File: config.mk
export PLATFORM = asap7
export DESIGN_NAME = mem_port_arbiter_flat
export DESIGN_NICKNAME = d
export VERILOG_FILES = /design/src/rtl/mem_arb_pkg.sv /design/src/rtl/mem_port_arbiter_if.sv /design/src/rtl/arb_tag_pipe.sv /design/src/rtl/mem_port_arbiter.sv /design/src/flat_wrapper.sv
export SDC_FILE = /design/constraint.sdc
export NUM_CORES = 1
export LEC_CHECK = 0
export ABC_AREA = 1
export BUFFER_PORTS_ARGS = -buffer_cell BUFx4_ASAP7_75t_R
export CAP_MARGIN = 15
export CORE_MARGIN = 1.2
export CORE_UTILIZATION = 32
export CORNER = BC
export DETAILED_ROUTE_END_ITERATION = 12
export GPL_TIMING_DRIVEN = 0
export MAX_ROUTING_LAYER = M5
export PLACE_DENSITY = 0.83
export SLEW_MARGIN = 40
export SYNTH_ARGS = -nofsm -noshare
export SYNTH_HDL_FRONTEND = slang
export SYNTH_HIERARCHICAL = 1
export SYNTH_MINIMUM_KEEP_SIZE = 0
export SYNTH_SLANG_ARGS = --single-unit
export TNS_END_PERCENT = 10
File: constraint.sdc
# times in ps, capacitances in fF
create_clock -name clk -period 160 [get_ports clk]
set_input_delay 16 -clock clk [delete_from_list [all_inputs] [get_ports clk]]
set_output_delay 16 -clock clk [all_outputs]
set_load 2 [all_outputs]
File: src/rtl/mem_arb_pkg.sv
// Shared types for the I/D memory port arbiter: tag owner, tag record, counter width.
package mem_arb_pkg;

    typedef enum logic {
        OWN_I = 1'b0,
        OWN_D = 1'b1
    } owner_t;

    typedef struct packed {
        logic   valid;
        owner_t owner;
    } tag_t;

    localparam int STARVE_CNT_W = 4;

    // A branch redirect kills fetch tags only; data tags pass through untouched.
    function automatic tag_t flush_tag(tag_t t, logic flush);
        tag_t r;
        r = t;
        if (flush && t.owner == OWN_I) r.valid = 1'b0;
        return r;
    endfunction

endpackage

File: src/rtl/mem_port_arbiter_if.sv
// Core-side request/response lines and unified SRAM lines of the I/D memory port arbiter.
interface mem_port_arbiter_if #(
    parameter int ADDR_W = 32,
    parameter int DATA_W = 32
);
    logic              ena;
    logic              i_req;
    logic [ADDR_W-1:0] i_addr;
    logic              i_flush;
    logic              i_gnt;
    logic              i_stall;
    logic              i_rvalid;
    logic [DATA_W-1:0] i_rdata;
    logic              d_req;
    logic              d_we;
    logic [ADDR_W-1:0] d_addr;
    logic [DATA_W-1:0] d_wdata;
    logic              d_gnt;
    logic              d_rvalid;
    logic [DATA_W-1:0] d_rdata;
    logic              mem_en;
    logic              mem_we;
    logic [ADDR_W-1:0] mem_addr;
    logic [DATA_W-1:0] mem_wdata;
    logic [DATA_W-1:0] mem_rdata;

    modport slave (
        input  ena, i_req, i_addr, i_flush, d_req, d_we, d_addr, d_wdata, mem_rdata,
        output i_gnt, i_stall, i_rvalid, i_rdata, d_gnt, d_rvalid, d_rdata,
               mem_en, mem_we, mem_addr, mem_wdata
    );

    modport master (
        output ena, i_req, i_addr, i_flush, d_req, d_we, d_addr, d_wdata, mem_rdata,
        input  i_gnt, i_stall, i_rvalid, i_rdata, d_gnt, d_rvalid, d_rdata,
               mem_en, mem_we, mem_addr, mem_wdata
    );
endinterface

File: src/rtl/arb_tag_pipe.sv
// Fixed-depth shift register of {valid, owner} tags tracking reads in flight to the SRAM,
// with a flush that drops fetch-owned tags at every stage including the incoming one.
module arb_tag_pipe
    import mem_arb_pkg::*;
#(
    parameter int DEPTH = 1
) (
    input  logic clk,
    input  logic reset,
    input  tag_t tag_i,
    input  logic flush_i,
    output tag_t tag_o
);
    tag_t stage_q [DEPTH];
    tag_t stage_d [DEPTH];

    always_comb begin
        stage_d[0] = flush_tag(tag_i, flush_i);
        for (int k = 1; k < DEPTH; k++) begin
            stage_d[k] = flush_tag(stage_q[k-1], flush_i);
        end
    end

    always_ff @(posedge clk or posedge reset) begin
        if (reset) begin
            for (int k = 0; k < DEPTH; k++) stage_q[k] <= '0;
        end else begin
            stage_q <= stage_d;
        end
    end

    assign tag_o = stage_q[DEPTH-1];
endmodule

File: src/rtl/mem_port_arbiter.sv
// Shares one fixed-latency single-port SRAM between fetch (I) and load/store (D):
// D-priority grant with a starvation bound for I, and tag-based read-data routing.
module mem_port_arbiter
    import mem_arb_pkg::*;
#(
    parameter int ADDR_W      = 32,
    parameter int DATA_W      = 32,
    parameter int MEM_LATENCY = 1,
    parameter int STARVE_MAX  = 3
) (
    input logic               clk,
    input logic               reset,
    mem_port_arbiter_if.slave bus
);
    localparam logic [STARVE_CNT_W-1:0] STARVE_LIM = STARVE_CNT_W'(STARVE_MAX);

    logic [STARVE_CNT_W-1:0] starve_q, starve_d;
    logic                    d_win, i_win;
    logic [ADDR_W-1:0]       addr_mux;
    logic [DATA_W-1:0]       wdata_mux;
    tag_t                    tag_in, tag_out;

    // Grants are forced low while reset is high, not just after the next edge.
    always_comb begin
        d_win = bus.ena & ~reset & bus.d_req & ((starve_q < STARVE_LIM) | ~bus.i_req);
        i_win = bus.ena & ~reset & bus.i_req & ~d_win;
    end

    always_comb begin
        addr_mux  = '0;
        wdata_mux = '0;
        if (d_win) begin
            addr_mux  = bus.d_addr;
            wdata_mux = bus.d_wdata;
        end else if (i_win) begin
            addr_mux = bus.i_addr;
        end
    end

    assign bus.i_gnt     = i_win;
    assign bus.d_gnt     = d_win;
    assign bus.i_stall   = bus.i_req & ~i_win;
    assign bus.mem_en    = i_win | d_win;
    assign bus.mem_we    = d_win & bus.d_we;
    assign bus.mem_addr  = addr_mux;
    assign bus.mem_wdata = wdata_mux;

    always_comb begin
        starve_d = starve_q;
        if (~bus.i_req | i_win) begin
            starve_d = '0;
        end else if (d_win && starve_q < STARVE_LIM) begin
            starve_d = starve_q + 1'b1;
        end
    end

    always_ff @(posedge clk or posedge reset) begin
        if (reset) starve_q <= '0;
        else       starve_q <= starve_d;
    end

    // Stores produce no response, so only read issues enter the tag pipe.
    always_comb begin
        tag_in.valid = (i_win | d_win) & ~(d_win & bus.d_we);
        tag_in.owner = d_win ? OWN_D : OWN_I;
    end

    arb_tag_pipe #(
        .DEPTH (MEM_LATENCY)
    ) u_tag_pipe (
        .clk     (clk),
        .reset   (reset),
        .tag_i   (tag_in),
        .flush_i (bus.i_flush),
        .tag_o   (tag_out)
    );

    assign bus.i_rvalid = tag_out.valid & (tag_out.owner == OWN_I) & ~bus.i_flush;
    assign bus.d_rvalid = tag_out.valid & (tag_out.owner == OWN_D);
    assign bus.i_rdata  = bus.mem_rdata;
    assign bus.d_rdata  = bus.mem_rdata;
endmodule

File: src/flat_wrapper.sv
// flat-port wrapper written by rule: the top's interface ports become plain ports
module mem_port_arbiter_flat import mem_arb_pkg::*;
#(
    parameter int ADDR_W      = 32,
    parameter int DATA_W      = 32,
    parameter int MEM_LATENCY = 1,
    parameter int STARVE_MAX  = 3
)
  (clk, reset, bus_ena, bus_i_req, bus_i_addr, bus_i_flush, bus_d_req, bus_d_we, bus_d_addr, bus_d_wdata, bus_mem_rdata, bus_i_gnt, bus_i_stall, bus_i_rvalid, bus_i_rdata, bus_d_gnt, bus_d_rvalid, bus_d_rdata, bus_mem_en, bus_mem_we, bus_mem_addr, bus_mem_wdata);
  mem_port_arbiter_if #(.ADDR_W(ADDR_W), .DATA_W(DATA_W)) bus_i ();
  input logic clk;
  input logic reset;
  input wire logic [$bits(bus_i.ena)-1:0] bus_ena;
  input wire logic [$bits(bus_i.i_req)-1:0] bus_i_req;
  input wire logic [$bits(bus_i.i_addr)-1:0] bus_i_addr;
  input wire logic [$bits(bus_i.i_flush)-1:0] bus_i_flush;
  input wire logic [$bits(bus_i.d_req)-1:0] bus_d_req;
  input wire logic [$bits(bus_i.d_we)-1:0] bus_d_we;
  input wire logic [$bits(bus_i.d_addr)-1:0] bus_d_addr;
  input wire logic [$bits(bus_i.d_wdata)-1:0] bus_d_wdata;
  input wire logic [$bits(bus_i.mem_rdata)-1:0] bus_mem_rdata;
  output wire logic [$bits(bus_i.i_gnt)-1:0] bus_i_gnt;
  output wire logic [$bits(bus_i.i_stall)-1:0] bus_i_stall;
  output wire logic [$bits(bus_i.i_rvalid)-1:0] bus_i_rvalid;
  output wire logic [$bits(bus_i.i_rdata)-1:0] bus_i_rdata;
  output wire logic [$bits(bus_i.d_gnt)-1:0] bus_d_gnt;
  output wire logic [$bits(bus_i.d_rvalid)-1:0] bus_d_rvalid;
  output wire logic [$bits(bus_i.d_rdata)-1:0] bus_d_rdata;
  output wire logic [$bits(bus_i.mem_en)-1:0] bus_mem_en;
  output wire logic [$bits(bus_i.mem_we)-1:0] bus_mem_we;
  output wire logic [$bits(bus_i.mem_addr)-1:0] bus_mem_addr;
  output wire logic [$bits(bus_i.mem_wdata)-1:0] bus_mem_wdata;
  assign bus_i.ena = bus_ena;
  assign bus_i.i_req = bus_i_req;
  assign bus_i.i_addr = bus_i_addr;
  assign bus_i.i_flush = bus_i_flush;
  assign bus_i.d_req = bus_d_req;
  assign bus_i.d_we = bus_d_we;
  assign bus_i.d_addr = bus_d_addr;
  assign bus_i.d_wdata = bus_d_wdata;
  assign bus_i.mem_rdata = bus_mem_rdata;
  assign bus_i_gnt = bus_i.i_gnt;
  assign bus_i_stall = bus_i.i_stall;
  assign bus_i_rvalid = bus_i.i_rvalid;
  assign bus_i_rdata = bus_i.i_rdata;
  assign bus_d_gnt = bus_i.d_gnt;
  assign bus_d_rvalid = bus_i.d_rvalid;
  assign bus_d_rdata = bus_i.d_rdata;
  assign bus_mem_en = bus_i.mem_en;
  assign bus_mem_we = bus_i.mem_we;
  assign bus_mem_addr = bus_i.mem_addr;
  assign bus_mem_wdata = bus_i.mem_wdata;
  mem_port_arbiter #(.ADDR_W(ADDR_W), .DATA_W(DATA_W), .MEM_LATENCY(MEM_LATENCY), .STARVE_MAX(STARVE_MAX)) u_core (.clk(clk), .reset(reset), .bus(bus_i));
endmodule
==> impl_metrics.py, run 1 <==
metrics = {
    "finish": {
        "final_cells": 586,
        "drive_gt1_frac": 0.671,
        "n_antenna_cell": 0,
        "final_cell_mix": "BUFx4 (211), BUFx2 (71), INVx1 (42)",
        "final_common_cell": "BUFx4",
        "finalNetCount": 657,
        "syn_to_final_growth_pct": 104,
    },
    "floorplan": {
        "die_h_microns": 11.7,
        "ios": 270,
        "die_x_microns": 11.7,
        "dieArea_sq_um": 136,
        "core_area_sq_um": 81.8,
        "initial_core_util": 0.335,
        "rows": 33,
    },
    "worst_setup_path": {
        "crit_chain": "INVx1 > NAND2x1 > NAND2x1 > OAI21x1 > BUFx6f > BUFx12f > OAI21x1 > BUFx4",
        "required_ps": 144,
        "end_kind": "output pin",
        "arrival_ps": 190,
        "crit_fanout": 10,
        "critPathLaunchType": "register",
        "slowest_delay_ps": 51,
        "cpMaxStageDelayCell": "DFFASRHQNx1",
        "crit_type": "register to output pin",
    },
    "min_path": {
        "min_path_type": "input port to asynchronous set/reset pin",
    },
    "clocking": {
        "worstSkewPairLatency_ps": 27,
        "clockBufferDepth": 2,
        "numCtsBuffers": 3,
        "cts_num_sinks": 6,
        "cts_tree": "done",
        "cts.clk_slew.worst_paths_ps": 10,
        "h-tree-depth": 1,
        "cts_root_buffer": "BUFx2",
    },
    "yosys": {
        "synth_area_sq_um": 27.4,
        "ys_warn_count": 34,
        "synth.area.top_cells": "NAND3x1 (19%), BUFx2 (18%), OAI21x1 (15%)",
        "yosysUniqueCellTypes": 20,
        "yosysTopAreaCellShare": 0.187,
        "syn_area_per_cell_sq_um": 0.104,
        "synthCells": 264,
        "synth_top_area_cell": "NAND3x1",
        "ys_ff_latch": 6,
        "synth-seq-area-share": 0.0831,
    },
    "power_and_ir_drop": {
        "seq_power_share": 0.098,
        "p_switching_uw": 213,
        "power.internal_uw": 356,
        "clock_power_share": 0.080,
        "p_sw_frac": 0.374,
        "powerDensity_nw_per_um2": 10200,
        "finalPower_uw": 569,
        "p_comb_frac": 0.821,
        "leakagePower_nw": 41.3,
        "peakVddDrop_mv": 2.92,
    },
    "timing": {
        "final.setup.worst_slack_ps": -46.1,
        "min_period_over_period": 1.29,
        "period_needed_ps": 206,
        "relSlewSlack": 0.898,
        "hold_viol": 0,
        "slew_violations": 0,
        "fin_worst_skew_ps": 1.21,
        "fmax_mhz": 4850,
        "worstMarginPinSlew_ps": 32.7,
        "grt_setup_unrepaired": "true",
        "setup_viol": 69,
        "fin_tns_setup_ps": -2773,
    },
    "grt": {
        "track_usage": 0.122,
        "grt_overflow": 0,
        "grt_max_degree": 11,
        "first_global_vias": 3305,
        "m3_usage": 0.168,
        "grt_use_m2": 0.175,
        "grt.busiest_layer": "M2",
        "use_m4": 0.0421,
        "grt_pass1_wl_microns": 1640,
    },
    "placement": {
        "port_buffers": 237,
        "place_inst": 571,
        "dp_hpwl_microns": 992,
        "post-place-ws_ps": -31.8,
        "gp_congestion": 0.630,
    },
    "detailed_routing": {
        "viasPerCell": 5.54,
        "postRouteWirelength_microns": 1090,
        "antenna_left": 0,
        "drc": 0,
        "post_drt_wl_per_cell_microns": 1.86,
        "first_iter_violations": 27,
        "vias": 3248,
        "firstDrtPassIters": 3,
    },
    "job": {
        "cap_violations": 0,
    },
    "status": {
        "status": "finished with violations",
        "violations": "negative setup slack",
    },
}
[final cells by class]
cell class | instances | area, sq um
Fill cell | 428 | 26.0
Timing Repair Buffer | 249 | 25.8
Multi-Input combinational cell | 125 | 15.0
Buffer | 82 | 8.08
Inverter | 49 | 2.29
Sequential cell | 6 | 2.27
Tap cell | 66 | 1.92
Tie cell | 6 | 0.262
Clock buffer | 3 | 0.219
[per-layer routing]
metal,vias to the layer above,routed length (microns),part of all wire
M1,1270,-,-
M2,1492,324,0.30
M3,313,438,0.40
M4,173,138,0.13
M5,0,189,0.17
M6,0,0,0
M7,-,0,0
[repair_timing]
| item | in CTS | in global routing |
|---|---|---|
| endpoints found under the setup margin | 70 | 70 |
| hold buffers | 1 | 1 |
| endpoints found under the hold margin | 6 | 1 |
| gates resized for setup | 20 | 16 |
| gates cloned | 2 | 0 |
| setup buffers | 8 | 0 |
| pin swaps | 12 | 10 |
[per-stage QoR]
| stage | util | hold slack (ps) | cell area, sq um |
|---|---|---|---|
| global placement | 0.656 | 24.0 | 53.7 |
| detailed placement | 0.656 | 24.8 | 53.7 |
| global route | 0.682 | 7.46 | 55.8 |
| CTS | 0.676 | 0.886 | 55.3 |
| floorplan | - | 2.89 | 27.6 |
| finish | 0.682 | 7.43 | 55.8 |
[flip-flops by register name (all words and copies together) (netlist names)]
name                     count
u_core/starve_q              4
u_core/u_tag_pipe/tag_o      2
[critical path, delay by kind of cell (launching register included)]
kind,cells,cell delay [ps]
buffers and inverters,4,66
flip-flops,1,51
AND/OR/NAND/NOR,2,22
AO/OA/AOI/OAI,2,19
[Yosys cell counts, drive strengths merged]
cell type,n
AND3,33
TIEHI,2
NAND3,33
INV,49
OAI21,36
BUF,82
NAND2,9
OA21,1
AOI21,3
AND2,2
NOR2,8
DFFASRHQN,6
[final timing paths]
check / start / to / slack (ps) / cells after the start
setup / recovery: u_core/starve_q[1]$_DFFE_PP0P_ / bus_mem_addr[13] / -46 / 8
hold / removal: reset / u_core/u_tag_pipe/tag_o[1]$_DFF_PP0_ / 7 / 3
setup reg to reg: u_core/starve_q[0]$_DFFE_PP0P_ / u_core/u_tag_pipe/tag_o[1]$_DFF_PP0_ / -8 / 8
hold reg to reg: u_core/starve_q[3]$_DFFE_PP0P_ / u_core/starve_q[3]$_DFFE_PP0P_ / 43 / 1
max in group asynchronous: reset / u_core/starve_q[1]$_DFFE_PP0P_ / 137 / 3
min in group clk: bus_i_flush / u_core/u_tag_pipe/tag_o[1]$_DFF_PP0_ / 12 / 3
[cells by family (layout without fill, tap and decap cells)]
| kind of cell | after synthesis | count (layout) | share of synthesized area |
|---|---|---|---|
| buffers and inverters | 131 | 383 | 0.369 |
| AND/OR/NAND/NOR | 85 | 85 | 0.375 |
| AO/OA/AOI/OAI | 40 | 40 | 0.170 |
| flip-flops | 6 | 6 | 0.0831 |
| other | 2 | 6 | 0.00319 |
[power by group through the flow]
stage                     Combinational [mW]  Sequential (mW)  Clock [mW]
after floorplan                        0.227           0.0568           0
after global placement                 0.439           0.0571           0
after detailed placement               0.443           0.0576           0
after CTS                              0.466           0.0561      0.0456
after global routing                   0.483           0.0566      0.0482
final                                  0.467           0.0560      0.0456
Power figures use the tool's default switching activity.
==> inputs of run 2 (changes only) <==
--- a/config.mk
+++ b/config.mk
@@ -15,6 +15,7 @@
 export GPL_TIMING_DRIVEN = 0
 export MAX_ROUTING_LAYER = M5
 export PLACE_DENSITY = 0.83
+export SKIP_LAST_GASP = 1
 export SLEW_MARGIN = 40
 export SYNTH_ARGS = -nofsm -noshare
 export SYNTH_HDL_FRONTEND = slang
==> run 2 against run 1 <==
- the run still ends with negative setup slack unresolved
- die area unchanged
- sequential power about the same
- flip-flop and latch count unchanged
- first-iteration DRC count increased by 11%
- power decreased by 0.72%
- clock power decreased by 1%
- combinational power about the same
- clock-buffer cell count unchanged
- critical path type unchanged
- utilization decreased by 0.61 points
- worst setup slack got worse by 0.38 ps
- critical path depth increased by 1
- sequential share of layout area about the same
==> impl_metrics.py, run 2 (synthesized netlist as in run 1, its figures left out) <==
metrics = {
    "timing": {
        "min_period_over_period": 1.29,
        "period_needed_ps": 207,
        "fmax_mhz": 4840,
        "hold_viol": 0,
        "worstMarginPinSlew_ps": 32.7,
        "relSlewSlack": 0.898,
        "grt_setup_unrepaired": "true",
        "fin_worst_skew_ps": 1.19,
        "setup_viol": 69,
        "final.setup.worst_slack_ps": -46.5,
        "holdWs_ps": 7.91,
        "slew_violations": 0,
    },
    "floorplan": {
        "ios": 270,
        "rows": 33,
        "dieArea_sq_um": 136,
        "die_x_microns": 11.7,
        "die_h_microns": 11.7,
        "initial_core_util": 0.335,
        "core_area_sq_um": 81.8,
    },
    "clocking": {
        "cts_root_buffer": "BUFx2",
        "h-tree-depth": 1,
        "numCtsBuffers": 3,
        "cts_tree": "done",
        "cts_num_sinks": 6,
        "clockBufferDepth": 2,
        "worstSkewPairLatency_ps": 26,
        "cts.clk_slew.worst_paths_ps": 10,
    },
    "status": {
        "violations": "negative setup slack",
        "status": "finished with violations",
    },
    "worst_setup_path": {
        "arrival_ps": 191,
        "required_ps": 144,
        "crit_type": "register to output pin",
        "crit_fanout": 6,
        "critPathLaunchType": "register",
        "end_kind": "output pin",
    },
    "placement": {
        "post_dp_cell_area_sq_um": 53.7,
        "post-place-ws_ps": -31.8,
        "port_buffers": 237,
        "gp_congestion": 0.630,
        "dp_hpwl_microns": 992,
    },
    "detailed_routing": {
        "postRouteWirelength_microns": 1080,
        "antenna_left": 0,
        "post_drt_wl_per_cell_microns": 1.85,
        "firstDrtPassIters": 3,
        "viasPerCell": 5.53,
        "drc": 0,
        "vias": 3239,
        "first_iter_violations": 30,
    },
    "min_path": {
        "min_path_type": "input port to asynchronous set/reset pin",
    },
    "finish": {
        "multi_input_area_sq_um": 14.9,
        "regMostFlops": "u_core/starve_q",
        "syn_to_final_growth_pct": 102,
        "largest_register_ffs": 4,
        "n_antenna_cell": 0,
        "fillers": 430,
        "utilization": 0.676,
        "finalNetCount": 657,
        "final_common_cell": "BUFx4",
        "ff_latch_area_sq_um": 2.27,
        "fin_area_sq_um": 55.3,
        "drive_gt1_frac": 0.665,
        "final_cell_mix": "BUFx4 (237), BUFx2 (71), INVx1 (44)",
    },
    "grt": {
        "grt_pass1_wl_microns": 1630,
        "track_usage": 0.120,
        "grt_max_degree": 11,
        "grt_overflow": 0,
        "first_global_vias": 3290,
    },
    "power_and_ir_drop": {
        "powerDensity_nw_per_um2": 10200,
        "finalPower_uw": 565,
        "leakagePower_nw": 40.4,
        "peakVddDrop_mv": 2.92,
    },
    "job": {
        "cap_violations": 0,
    },
}
-- run 2: layer usage --
layer	routed length [microns]	share of wire	vias to the layer above	track usage
M1	-	-	1270	-
M2	325	0.30	1475	0.175
M3	433	0.40	321	0.165
M4	136	0.13	173	0.0406
M5	188	0.17	0	0.0801
M6	0	0	0	-
M7	0	0	-	-
-- run 2: timing repair --
action | CTS | global route
cloned | 2 | 0
hold endpoints to repair | 6 | 1
pin swaps | 1 | 1
resized for setup | 3 | 3
setup buffers | 8 | 0
endpoints found under the setup margin | 70 | 70
hold buffers | 1 | 1
-- run 2: area by class of cell --
cell class	instances	share of cell area
Multi-Input combinational cell	125	0.270
Buffer	82	0.146
Clock buffer	3	0.00395
Tie cell	6	0.00474
Tap cell	66	0.0348
Timing Repair Buffer	249	0.459
Inverter	49	0.0409
Sequential cell	6	0.0411
-- run 2: stage by stage --
stage | setup TNS (ps) | std cells
after floorplan | -2.28 | 268
after global placement | -1287 | 571
after detailed placement | -1399 | 571
after CTS | -2803 | 585
after global routing | -3367 | 586
final | -2826 | 586
-- run 2: report_power, final --
| part | total [mW] | internal, mW | switching, mW |
|---|---|---|---|
| Clock | 0.0450 | 0.0249 | 0.0201 |
| Combinational | 0.464 | 0.280 | 0.184 |
| Sequential | 0.0560 | 0.0498 | 0.00621 |
| Total | 0.565 | 0.355 | 0.210 |
-- run 2: critical path, cell delays in order, from the launching register on --
cell and delay [ps]:
DFFASRHQNx1 51, INVx1 12, NAND2x1 8, NAND2x1 13, OAI21x1 10, BUFx6f 18
BUFx6f 14, NAND2x1 10, INVx1 7, BUFx4 20
-- run 2: worst paths after layout --
check | slack, ps | to | depth (start not counted) | start
setup reg to reg | -5 | u_core/u_tag_pipe/tag_o[1]$_DFF_PP0_ | 8 | u_core/starve_q[0]$_DFFE_PP0P_
setup / recovery | -47 | bus_i_stall | 9 | u_core/starve_q[1]$_DFFE_PP0P_
max in group asynchronous | 137 | u_core/starve_q[3]$_DFFE_PP0P_ | 3 | reset
min in group clk | 13 | u_core/u_tag_pipe/tag_o[1]$_DFF_PP0_ | 3 | bus_i_flush
hold / removal | 8 | u_core/u_tag_pipe/tag_o[1]$_DFF_PP0_ | 3 | reset
hold reg to reg | 43 | u_core/starve_q[3]$_DFFE_PP0P_ | 1 | u_core/starve_q[3]$_DFFE_PP0P_
==> inputs of run 3 (changes only) <==
--- a/config.mk
+++ b/config.mk
@@ -5,16 +5,15 @@
 export SDC_FILE = /design/constraint.sdc
 export NUM_CORES = 1
 export LEC_CHECK = 0
-export ABC_AREA = 1
 export BUFFER_PORTS_ARGS = -buffer_cell BUFx4_ASAP7_75t_R
 export CAP_MARGIN = 15
 export CORE_MARGIN = 1.2
-export CORE_UTILIZATION = 32
+export CORE_UTILIZATION = 30
 export CORNER = BC
 export DETAILED_ROUTE_END_ITERATION = 12
 export GPL_TIMING_DRIVEN = 0
 export MAX_ROUTING_LAYER = M5
-export PLACE_DENSITY = 0.83
+export PLACE_DENSITY = 0.79
 export SKIP_LAST_GASP = 1
 export SLEW_MARGIN = 40
 export SYNTH_ARGS = -nofsm -noshare
==> run 3 against run 2 <==
- the run still ends with negative setup slack unresolved
- largest cell class unchanged
- critical path type unchanged
- sequential share of layout area barely moved
- utilization rose by 1.4 points
- maximum frequency fell by 3.7%
- largest power group unchanged
==> impl_metrics.py, run 3 <==
metrics = {
    "yosys": {
        "synthMostInstantiatedCell": "BUFx2",
        "synth_common_cells": "BUFx2 (77), OA21x2 (37), AND2x2 (35), AND4x1 (32), AO21x1 (32)",
        "synth.area.top_cells": "BUFx2 (23%), OA21x2 (15%), AND4x1 (13%)",
        "ys_warn_count": 34,
        "ys_ff_latch": 6,
        "synthCells": 260,
        "yosysUniqueCellTypes": 22,
        "synth-seq-area-share": 0.0919,
        "ys.flop_type": "DFFASRHQNx1",
        "yosysTopAreaCellShare": 0.227,
        "synth_top_area_cell": "BUFx2",
        "syn_area_per_cell_sq_um": 0.0952,
        "async_flop_share": 1.00,
        "synth_area_sq_um": 24.8,
    },
    "detailed_routing": {
        "firstDrtPassIters": 4,
        "first_iter_violations": 60,
        "post_drt_wl_per_cell_microns": 2.12,
        "wl_m2_microns": 400,
        "drc": 0,
        "viasPerCell": 5.93,
        "vias": 3475,
        "route.m3.wl_microns": 532,
        "wl_m4_microns": 130,
        "antenna_left": 0,
        "top_layer_used": "M5",
        "postRouteWirelength_microns": 1240,
    },
    "power_and_ir_drop": {
        "powerDensity_nw_per_um2": 8590,
        "leakagePower_nw": 43.2,
        "finalPower_uw": 476,
        "peakVddDrop_mv": 1.99,
    },
    "finish": {
        "largest_register_ffs": 4,
        "n_antenna_cell": 0,
        "final_common_cell": "BUFx4",
        "drive_gt1_frac": 0.810,
        "final_cell_mix": "BUFx4 (175), BUFx2 (79), BUFx4f (54)",
        "finalNetCount": 657,
        "syn_to_final_growth_pct": 124,
        "regMostFlops": "u_core/starve_q",
        "fin_area_sq_um": 55.4,
    },
    "timing": {
        "fmax_mhz": 4660,
        "holdWs_ps": 6.56,
        "slew_violations": 0,
        "hold_viol": 0,
        "relSlewSlack": 0.880,
        "worstMarginPinSlew_ps": 38.5,
        "min_period_over_period": 1.34,
        "grt_setup_unrepaired": "true",
        "setup_viol": 72,
        "final.setup.worst_slack_ps": -54.4,
        "period_needed_ps": 214,
        "fin_worst_skew_ps": 1.56,
    },
    "worst_setup_path": {
        "end_kind": "output pin",
        "arrival_ps": 198,
        "crit_fanout": 6,
        "r2r_cells": 8,
        "crit_type": "register to output pin",
        "reg2reg_to": "u_core/starve_q[1]$_DFFE_PP0P_",
        "required_ps": 144,
        "r2r_start": "u_core/starve_q[0]$_DFFE_PP0P_",
        "reg2reg_slack_ps": -28,
        "critPathLaunchType": "register",
    },
    "placement": {
        "post_dp_cell_area_sq_um": 51.1,
        "post-place-ws_ps": -43.3,
        "gp_congestion": 0.628,
        "port_buffers": 236,
        "dp_hpwl_microns": 1050,
    },
    "grt": {
        "first_global_vias": 3384,
        "grt_overflow": 0,
        "grt_pass1_wl_microns": 1800,
        "track_usage": 0.136,
        "grt_max_degree": 14,
    },
    "clocking": {
        "cts_num_sinks": 6,
        "cts.clk_slew.worst_paths_ps": 10,
        "h-tree-depth": 1,
        "worstSkewPairLatency_ps": 27,
        "numCtsBuffers": 3,
        "clockBufferDepth": 2,
        "cts_tree": "done",
        "cts_root_buffer": "BUFx2",
    },
    "min_path": {
        "min_path_type": "input port to asynchronous set/reset pin",
    },
    "status": {
        "status": "finished with violations",
        "violations": "negative setup slack",
    },
    "floorplan": {
        "die_h_microns": 11.5,
        "initial_core_util": 0.308,
        "dieArea_sq_um": 132,
        "core_area_sq_um": 80.4,
        "ios": 270,
        "rows": 33,
        "die_x_microns": 11.5,
    },
    "job": {
        "cap_violations": 0,
    },
}
==> run 3: how the worst max path moves through the flow <==
stage                              startpoint          endpoint  slack [ps]
2_1_floorplan  u_core/starve_q[0]$_DFFE_PP0P_  bus_mem_addr[10]         -17
3_3_place_gp   u_core/starve_q[0]$_DFFE_PP0P_  bus_mem_addr[12]         -42
3_5_place_dp   u_core/starve_q[0]$_DFFE_PP0P_  bus_mem_addr[12]         -43
4_1_cts        u_core/starve_q[1]$_DFFE_PP0P_  bus_mem_addr[12]         -56
5_1_grt        u_core/starve_q[0]$_DFFE_PP0P_   bus_mem_addr[8]         -59
6_report       u_core/starve_q[0]$_DFFE_PP0P_   bus_mem_addr[8]         -54
==> run 3: routing by layer <==
| metal | vias up | GRT usage |
|---|---|---|
| M2 | 1629 | 0.202 |
| M1 | 1342 | - |
| M7 | - | - |
| M6 | 0 | - |
| M5 | 0 | 0.0803 |
| M3 | 321 | 0.192 |
| M4 | 183 | 0.0443 |
==> run 3: layout make-up <==
| type | instances | area (sq um) |
|---|---|---|
| sequential | 6 | 2.27 |
| clock buffer | 3 | 0.219 |
| timing repair buffer | 253 | 27.1 |
| multi-input combinational | 153 | 15.2 |
| inverter | 13 | 0.598 |
| tap | 66 | 1.92 |
| buffer | 86 | 7.84 |
| fill | 496 | 24.9 |
| tie | 6 | 0.262 |
==> run 3: worst max-delay path, stage by stage, from the launching register on <==
cell and delay, ps:
DFFASRHQNx1 48, NOR2x2 13, OR5x1 30, BUFx6f 19
BUFx6f 16, AO21x1 15, OA21x2 13, BUFx4f 13
==> run 3: power breakdown <==
| group | switching, mW | total, mW | internal (mW) |
|---|---|---|---|
| logic | 0.134 | 0.396 | 0.262 |
| clock network | 0.0205 | 0.0454 | 0.0249 |
| registers | 0.000871 | 0.0355 | 0.0346 |
| total | 0.155 | 0.476 | 0.321 |
==> run 3: logic make-up after synthesis <==
| family | count (synthesis) | share of synthesized area |
|---|---|---|
| and+or+nand+nor | 81 | 0.313 |
| AOI/OAI and AO/OA | 72 | 0.283 |
| DFF | 6 | 0.0919 |
| other | 2 | 0.00353 |
| buffers and inverters | 99 | 0.309 |
==> run 3: timing repair <==
action	CTS	global route
hold endpoints to repair	2	0
resized for setup	2	97
pin swaps	2	30
setup buffers	7	3
endpoints found under the setup margin	72	71
gates cloned	1	5
hold buffers	1	0
==> run 3: through the flow <==
step	util	TNS, ps	cells
after floorplan	-	-737	264
after global placement	0.635	-2425	566
after detailed placement	0.635	-2495	566
after CTS	0.652	-3684	578
after global routing	0.690	-3944	586
final	0.690	-3524	586
